--- src/rtl/mem_ctrl.sv ---
// Memory controller: round-robin arbitration of I-cache and D-cache block requests onto a
// pipelined main memory, with response routing by cache type and per-client watchdogs.
package mem_ctrl_pkg;
   typedef logic [7:0]  main_mem_block_addr_t;
   typedef logic [63:0] block_data_t;
   typedef enum logic {READ = 1'b0, WRITE = 1'b1} req_type_t;
   typedef enum logic {ICACHE = 1'b0, DCACHE = 1'b1} cache_type_t;
endpackage

module mem_ctrl
   import mem_ctrl_pkg::*;
#(
   parameter int unsigned RESP_TIMEOUT = 16
) (
   input  logic                 clk,
   input  logic                 rst,
   input  logic                 icache_req_valid,
   output logic                 icache_req_ready,
   input  main_mem_block_addr_t icache_req_block_addr,
   output logic                 icache_resp_valid,
   output block_data_t          icache_resp_block_data,
   input  logic                 dcache_req_valid,
   output logic                 dcache_req_ready,
   input  req_type_t            dcache_req_type,
   input  main_mem_block_addr_t dcache_req_block_addr,
   input  block_data_t          dcache_req_block_data,
   output logic                 dcache_resp_valid,
   output block_data_t          dcache_resp_block_data,
   output logic                 mm_req_valid,
   output cache_type_t          mm_req_cache_type,
   output req_type_t            mm_req_type,
   output main_mem_block_addr_t mm_req_block_addr,
   output block_data_t          mm_req_block_data,
   input  logic                 mm_resp_valid,
   input  cache_type_t          mm_resp_cache_type,
   input  block_data_t          mm_resp_block_data,
   output logic                 err_timeout,
   output logic                 err_unexpected_resp
);

   localparam int unsigned CNT_W = $clog2(RESP_TIMEOUT + 1);
   localparam logic [CNT_W-1:0] CNT_MAX = CNT_W'(RESP_TIMEOUT);

   typedef enum logic [1:0] {StIdle, StPending, StWait} state_t;

   state_t               i_state_q, i_state_d, d_state_q, d_state_d;
   main_mem_block_addr_t i_addr_q, i_addr_d, d_addr_q, d_addr_d;
   req_type_t            d_type_q, d_type_d;
   block_data_t          d_data_q, d_data_d;
   cache_type_t          last_grant_q, last_grant_d;
   logic [CNT_W-1:0]     i_cnt_q, i_cnt_d, d_cnt_q, d_cnt_d;
   logic                 i_resp_valid_q, i_resp_valid_d, d_resp_valid_q, d_resp_valid_d;
   block_data_t          i_resp_data_q, i_resp_data_d, d_resp_data_q, d_resp_data_d;
   logic                 mm_valid_q, mm_valid_d;
   cache_type_t          mm_ct_q, mm_ct_d;
   req_type_t            mm_type_q, mm_type_d;
   main_mem_block_addr_t mm_addr_q, mm_addr_d;
   block_data_t          mm_data_q, mm_data_d;
   logic                 err_to_q, err_to_d, err_ur_q, err_ur_d;

   logic i_pend, d_pend, grant_i, grant_d, i_hit, d_hit;

   always_comb begin
      i_state_d      = i_state_q;
      d_state_d      = d_state_q;
      i_addr_d       = i_addr_q;
      d_addr_d       = d_addr_q;
      d_type_d       = d_type_q;
      d_data_d       = d_data_q;
      last_grant_d   = last_grant_q;
      i_cnt_d        = i_cnt_q;
      d_cnt_d        = d_cnt_q;
      i_resp_valid_d = 1'b0;
      d_resp_valid_d = 1'b0;
      i_resp_data_d  = i_resp_data_q;
      d_resp_data_d  = d_resp_data_q;
      mm_valid_d     = 1'b0;
      mm_ct_d        = ICACHE;
      mm_type_d      = READ;
      mm_addr_d      = '0;
      mm_data_d      = '0;
      err_to_d       = err_to_q;
      err_ur_d       = err_ur_q;

      i_pend  = (i_state_q == StPending);
      d_pend  = (d_state_q == StPending);
      // On a tie the client that did not win last time is granted.
      grant_i = i_pend && (!d_pend || last_grant_q == DCACHE);
      grant_d = d_pend && !grant_i;
      i_hit   = mm_resp_valid && (mm_resp_cache_type == ICACHE);
      d_hit   = mm_resp_valid && (mm_resp_cache_type == DCACHE);

      unique case (i_state_q)
         StIdle: if (icache_req_valid) begin
            i_addr_d  = icache_req_block_addr;
            i_state_d = StPending;
         end
         StPending: if (grant_i) begin
            mm_valid_d   = 1'b1;
            mm_ct_d      = ICACHE;
            mm_type_d    = READ;
            mm_addr_d    = i_addr_q;
            last_grant_d = ICACHE;
            i_cnt_d      = '0;
            i_state_d    = StWait;
         end
         StWait: if (i_hit) begin
            i_resp_valid_d = 1'b1;
            i_resp_data_d  = mm_resp_block_data;
            i_state_d      = StIdle;
         end else begin
            if (i_cnt_q != CNT_MAX) i_cnt_d = i_cnt_q + 1'b1;
            if (i_cnt_d == CNT_MAX) err_to_d = 1'b1;
         end
         default: i_state_d = StIdle;
      endcase

      unique case (d_state_q)
         StIdle: if (dcache_req_valid) begin
            d_type_d  = dcache_req_type;
            d_addr_d  = dcache_req_block_addr;
            d_data_d  = dcache_req_block_data;
            d_state_d = StPending;
         end
         StPending: if (grant_d) begin
            mm_valid_d   = 1'b1;
            mm_ct_d      = DCACHE;
            mm_type_d    = d_type_q;
            mm_addr_d    = d_addr_q;
            mm_data_d    = d_data_q;
            last_grant_d = DCACHE;
            d_cnt_d      = '0;
            d_state_d    = StWait;
         end
         StWait: if (d_hit) begin
            d_resp_valid_d = 1'b1;
            d_resp_data_d  = mm_resp_block_data;
            d_state_d      = StIdle;
         end else begin
            if (d_cnt_q != CNT_MAX) d_cnt_d = d_cnt_q + 1'b1;
            if (d_cnt_d == CNT_MAX) err_to_d = 1'b1;
         end
         default: d_state_d = StIdle;
      endcase

      if ((i_hit && i_state_q != StWait) || (d_hit && d_state_q != StWait)) err_ur_d = 1'b1;
   end

   always_ff @(posedge clk or posedge rst) begin
      if (rst) begin
         i_state_q      <= StIdle;
         d_state_q      <= StIdle;
         i_addr_q       <= '0;
         d_addr_q       <= '0;
         d_type_q       <= READ;
         d_data_q       <= '0;
         last_grant_q   <= DCACHE;
         i_cnt_q        <= '0;
         d_cnt_q        <= '0;
         i_resp_valid_q <= 1'b0;
         d_resp_valid_q <= 1'b0;
         i_resp_data_q  <= '0;
         d_resp_data_q  <= '0;
         mm_valid_q     <= 1'b0;
         mm_ct_q        <= ICACHE;
         mm_type_q      <= READ;
         mm_addr_q      <= '0;
         mm_data_q      <= '0;
         err_to_q       <= 1'b0;
         err_ur_q       <= 1'b0;
      end else begin
         i_state_q      <= i_state_d;
         d_state_q      <= d_state_d;
         i_addr_q       <= i_addr_d;
         d_addr_q       <= d_addr_d;
         d_type_q       <= d_type_d;
         d_data_q       <= d_data_d;
         last_grant_q   <= last_grant_d;
         i_cnt_q        <= i_cnt_d;
         d_cnt_q        <= d_cnt_d;
         i_resp_valid_q <= i_resp_valid_d;
         d_resp_valid_q <= d_resp_valid_d;
         i_resp_data_q  <= i_resp_data_d;
         d_resp_data_q  <= d_resp_data_d;
         mm_valid_q     <= mm_valid_d;
         mm_ct_q        <= mm_ct_d;
         mm_type_q      <= mm_type_d;
         mm_addr_q      <= mm_addr_d;
         mm_data_q      <= mm_data_d;
         err_to_q       <= err_to_d;
         err_ur_q       <= err_ur_d;
      end
   end

   assign icache_req_ready       = (i_state_q == StIdle);
   assign dcache_req_ready       = (d_state_q == StIdle);
   assign icache_resp_valid      = i_resp_valid_q;
   assign icache_resp_block_data = i_resp_data_q;
   assign dcache_resp_valid      = d_resp_valid_q;
   assign dcache_resp_block_data = d_resp_data_q;
   assign mm_req_valid           = mm_valid_q;
   assign mm_req_cache_type      = mm_ct_q;
   assign mm_req_type            = mm_type_q;
   assign mm_req_block_addr      = mm_addr_q;
   assign mm_req_block_data      = mm_data_q;
   assign err_timeout            = err_to_q;
   assign err_unexpected_resp    = err_ur_q;

endmodule
--- config.mk ---
export PLATFORM = asap7
export DESIGN_NAME = mem_ctrl
export DESIGN_NICKNAME = d
export VERILOG_FILES = /design/src/rtl/mem_ctrl.sv
export SDC_FILE = /design/constraint.sdc
export NUM_CORES = 1
export LEC_CHECK = 0
export ABC_AREA = 1
export BUFFER_PORTS_ARGS = -buffer_cell BUFx2_ASAP7_75t_R
export CAP_MARGIN = 20
export CORE_MARGIN = 1
export CORE_UTILIZATION = 54
export CORNER = TC
export DETAILED_ROUTE_END_ITERATION = 16
export PLACE_DENSITY = 0.82
export SLEW_MARGIN = 25
export SYNTH_ARGS = -nofsm -noshare
export SYNTH_HDL_FRONTEND = slang
export SYNTH_SLANG_ARGS = --single-unit
--- constraint.sdc ---
# times in ps, capacitances in fF
create_clock -name clk -period 1700 [get_ports clk]
set_input_delay 340 -clock clk [delete_from_list [all_inputs] [get_ports clk]]
set_output_delay 340 -clock clk [all_outputs]
set_load 3 [all_outputs]
==> summary.md <==
| Metric | Value |
|---|---|
| Post-DR wirelength/cell | 1.89 um |
| CTS tree | built |
| Site row count | 67 |
| Post-route ant nets | 0 |
| DP Worst Slack | 1017 ps |
| Worst Tran Pin Value | 256 ps |
| F_max | 1700 MHz |
| Max incr delay on CP | 60 ps |
| Clock transition at path regs | 16 ps |
| Status | finished, final reports clean |
| Final setup viols | 0 |
| Clk sink count | 303 |
| M4 WL post-DR | 609 um |
| Starting Density | 55.0% |
| R2R cell count | 6 |
| Yosys Warn Count | 1 |
| Total global-route track usage | 10.7% |
| Power Density | 4020 nW/um^2 |
| Critical Path Source Type | primary input |
| Overflow after GRT | 0 |
| Compound-gate portion of the synthesized area | 12.4% |
| Main combinational cell family by area after synthesis | simple AND/OR/NAND/NOR gates |
| CP top delay family | buffers and inverters |
| Worst Slack Setup Final | 1112 ps |
| Post-synthesis simple-gate area fraction | 15.8% |
| Critical Path End Type | flip-flop |
| WP data arrival | 670 ps |
| Core area | 330 um^2 |
| Final period utilization | 34.6% |
| WL final | 3720 um |
| Via density | 6.12 |
| Adder-cell share of the synthesized area | 0% |
| Cells after Synth | 1,153 |
| Via count | 12.1k |
| Seq. cell area | 115 um^2 |
| Slew margin rel. | 20.0% |
| Setup TNS | 0 ps |
| First-pass GRT wire length | 5820 um |
| Multi-input logic area | 51.8 um^2 |
| Detailed Routing Iterations Pass 1 | 4 |
| Seq cells post-synth | 303 |
| I/O pins | 360 |
| Critical path depth | 9 |
| Unrepaired setup endpoints after global routing | false |
| Setup bufs post-CTS | 0 |
| Layout overhead on the synthesized area | 28.4% |
| Final hold violation count | 0 |
| Root buffer cell | BUFx4 |
| DRC | 0 |
| Clk_skew | 7.55 ps |
| Critical path required time | 1783 ps |
| Max Root-Sink Buffers | 3 |
| WL M3 | 1700 um |
| DRT iter0 DRCs | 450 |
| CP Cell Sequence | BUFx2, INVx1, AND2x2, AND3x4, BUFx3, BUFx16f, BUFx16f, NOR2x1, AO21x1 |
| Hold path depth | 1 |
| Most frequent CP cell | BUFx16f |
| CTS H-tree lvls | 2 |
| Register area share after synthesis | 63.3% |
| Static Leak | 143 nW |
| Minimum clock period | 588 ps |
| Antenna diodes | 0 |
| Worst-path fanout max | 54 |
| Mapped cell area | 181 um^2 |
| Util after Layout | 70.6% |
| CP Class | in2reg |
| Fillers | 1,602 |
| Largest net degree at the start of global routing | 148 |
| Critical path's slowest cell | AND3x4 |
| Die Wd | 20.3 um |
| Die H | 20.3 um |
| Most common cell after layout, fill and taps aside | BUFx2 |
| Max_cap viols | 0 |
| WHS | 52.2 ps |
| Max IR drop VDD | 1.13 mV |
| Min-delay worst type | reg2reg |
| Share of cells above drive strength 1 | 25.4% |
| Port Buf Inserts | 359 |
| Pwr Total | 0.936 mW |
| Worst skew pair latency | 94 ps |
| M2 WL | 1190 um |
| WP buf/inv | 5 |
| Syn_area_per_cell | 0.157 um^2 |
| Yosys cell types | 31 |
| Final nets | 1,963 |
| Vias in the first global route | 11.5k |
| Commonest non-fill, non-tap cells in the layout | BUFx2, DFFASRHQNx1, TIEHIx1, NOR2x1, INVx1 |
| XOR/XNOR share of the synthesized area | 0.265% |
| Post-DP HPWL | 2720 um |
| Final slew viol count | 0 |
| Clock buffer count from CTS | 35 |
| CTS hold repair buffers | 0 |
| Die ar. | 413 um^2 |
| Final Wtd Congestion | 0.584 |
| Gates resized, CTS repair | 0 |
-- power breakdown --
part | internal [mW] | switching, mW | leakage, nW | total [mW]
logic | 0.170 | 0.208 | 81.9 | 0.377
clock network | 0.0928 | 0.0708 | 11.3 | 0.164
registers | 0.324 | 0.0702 | 50.0 | 0.395
total | 0.587 | 0.349 | 143 | 0.936
-- Yosys cell counts --
library cell,count,area share [%]
AND3x1,3,0.14
AO221x1,1,0.080
AO21x1,217,10
BUFx4f,2,0.13
NAND3x1,2,0.18
AND3x4,1,0.11
XOR2x2,2,0.18
NAND2x1,10,0.48
BUFx3,21,1.0
AOI21x1,5,0.32
DFFASRHQNx1,303,63
AO21x2,4,0.22
AOI211x1,1,0.096
BUFx2,27,1.1
INVx2,3,0.096
NOR2x1,285,14
INVx3,1,0.040
AO32x1,1,0.064
INVx1,221,5.3
TIEHIx1,1,0.024
NOR3x1,3,0.27
OA21x2,4,0.22
BUFx6f,5,0.40
NAND2x2,4,0.32
XNOR2x2,1,0.088
OAI22x1,8,0.64
INVx4,1,0.048
OAI21x1,5,0.32
AND2x2,8,0.39
OR3x1,1,0.048
NOR2x2,2,0.16
-- final cells by class --
type / instances / share of cell area, %
sequential: 303 / 49.3
timing repair buffer: 375 / 13.1
tap: 134 / 1.68
inverter: 226 / 4.31
multi-input combinational: 568 / 22.2
clock buffer: 57 / 3.62
tie: 303 / 5.69
clock inverter: 3 / 0.0939
-- metrics by stage --
stage          instance area (um^2)  instances
2_1_floorplan                   195       1455
3_3_place_gp                    221       1899
3_5_place_dp                    222       1902
4_1_cts                         230       1962
5_1_grt                         233       1969
6_report                        233       1969
-- path summary, 6_finish.rpt --
| path | startpoint | end | slack (ps) |
|---|---|---|---|
| setup reg to reg | d_state_q[0]$_DFFE_PP0P_ | dcache_resp_block_data[49]$_DFFE_PP0P_ | 1293 |
| setup / recovery | mm_resp_cache_type | icache_resp_block_data[46]$_DFFE_PP0P_ | 1112 |
| max in group asynchronous | rst | last_grant_q$_DFF_PP1_ | 1238 |
| min in group asynchronous | rst | mm_req_block_data[43]$_DFF_PP0_ | 257 |
| hold reg to reg | i_addr_q[1]$_DFFE_PP0P_ | mm_req_block_addr[1]$_DFF_PP0_ | 52 |
| hold / removal | i_addr_q[1]$_DFFE_PP0P_ | mm_req_block_addr[1]$_DFF_PP0_ | 52 |
-- registers in the layout, summed over array words and instances, names as in the netlist, 2 cells and up --
register                cells
d_addr_q                    8
d_cnt_q                     5
d_data_q                   64
d_state_q                   2
dcache_resp_block_data     64
i_addr_q                    8
i_cnt_q                     5
i_state_q                   2
icache_resp_block_data     64
mm_req_block_addr           8
mm_req_block_data          64
-- routing by layer --
layer	global-route usage, %	vias to the layer above	share of wire (%)
M1	-	4482	-
M2	24.2	6437	32
M7	0	-	0
M4	5.15	217	16
M6	0	2	0
M5	3.82	2	6.1
M3	20.4	913	46
-- kinds of logic after synthesis --
group	after synthesis
buffers and inverters	281
flip-flops	303
AND/OR/NAND/NOR	319
AO/OA/AOI/OAI	246
other	1
XOR/XNOR	3
Note: power is estimated with default switching activity, not from simulation.
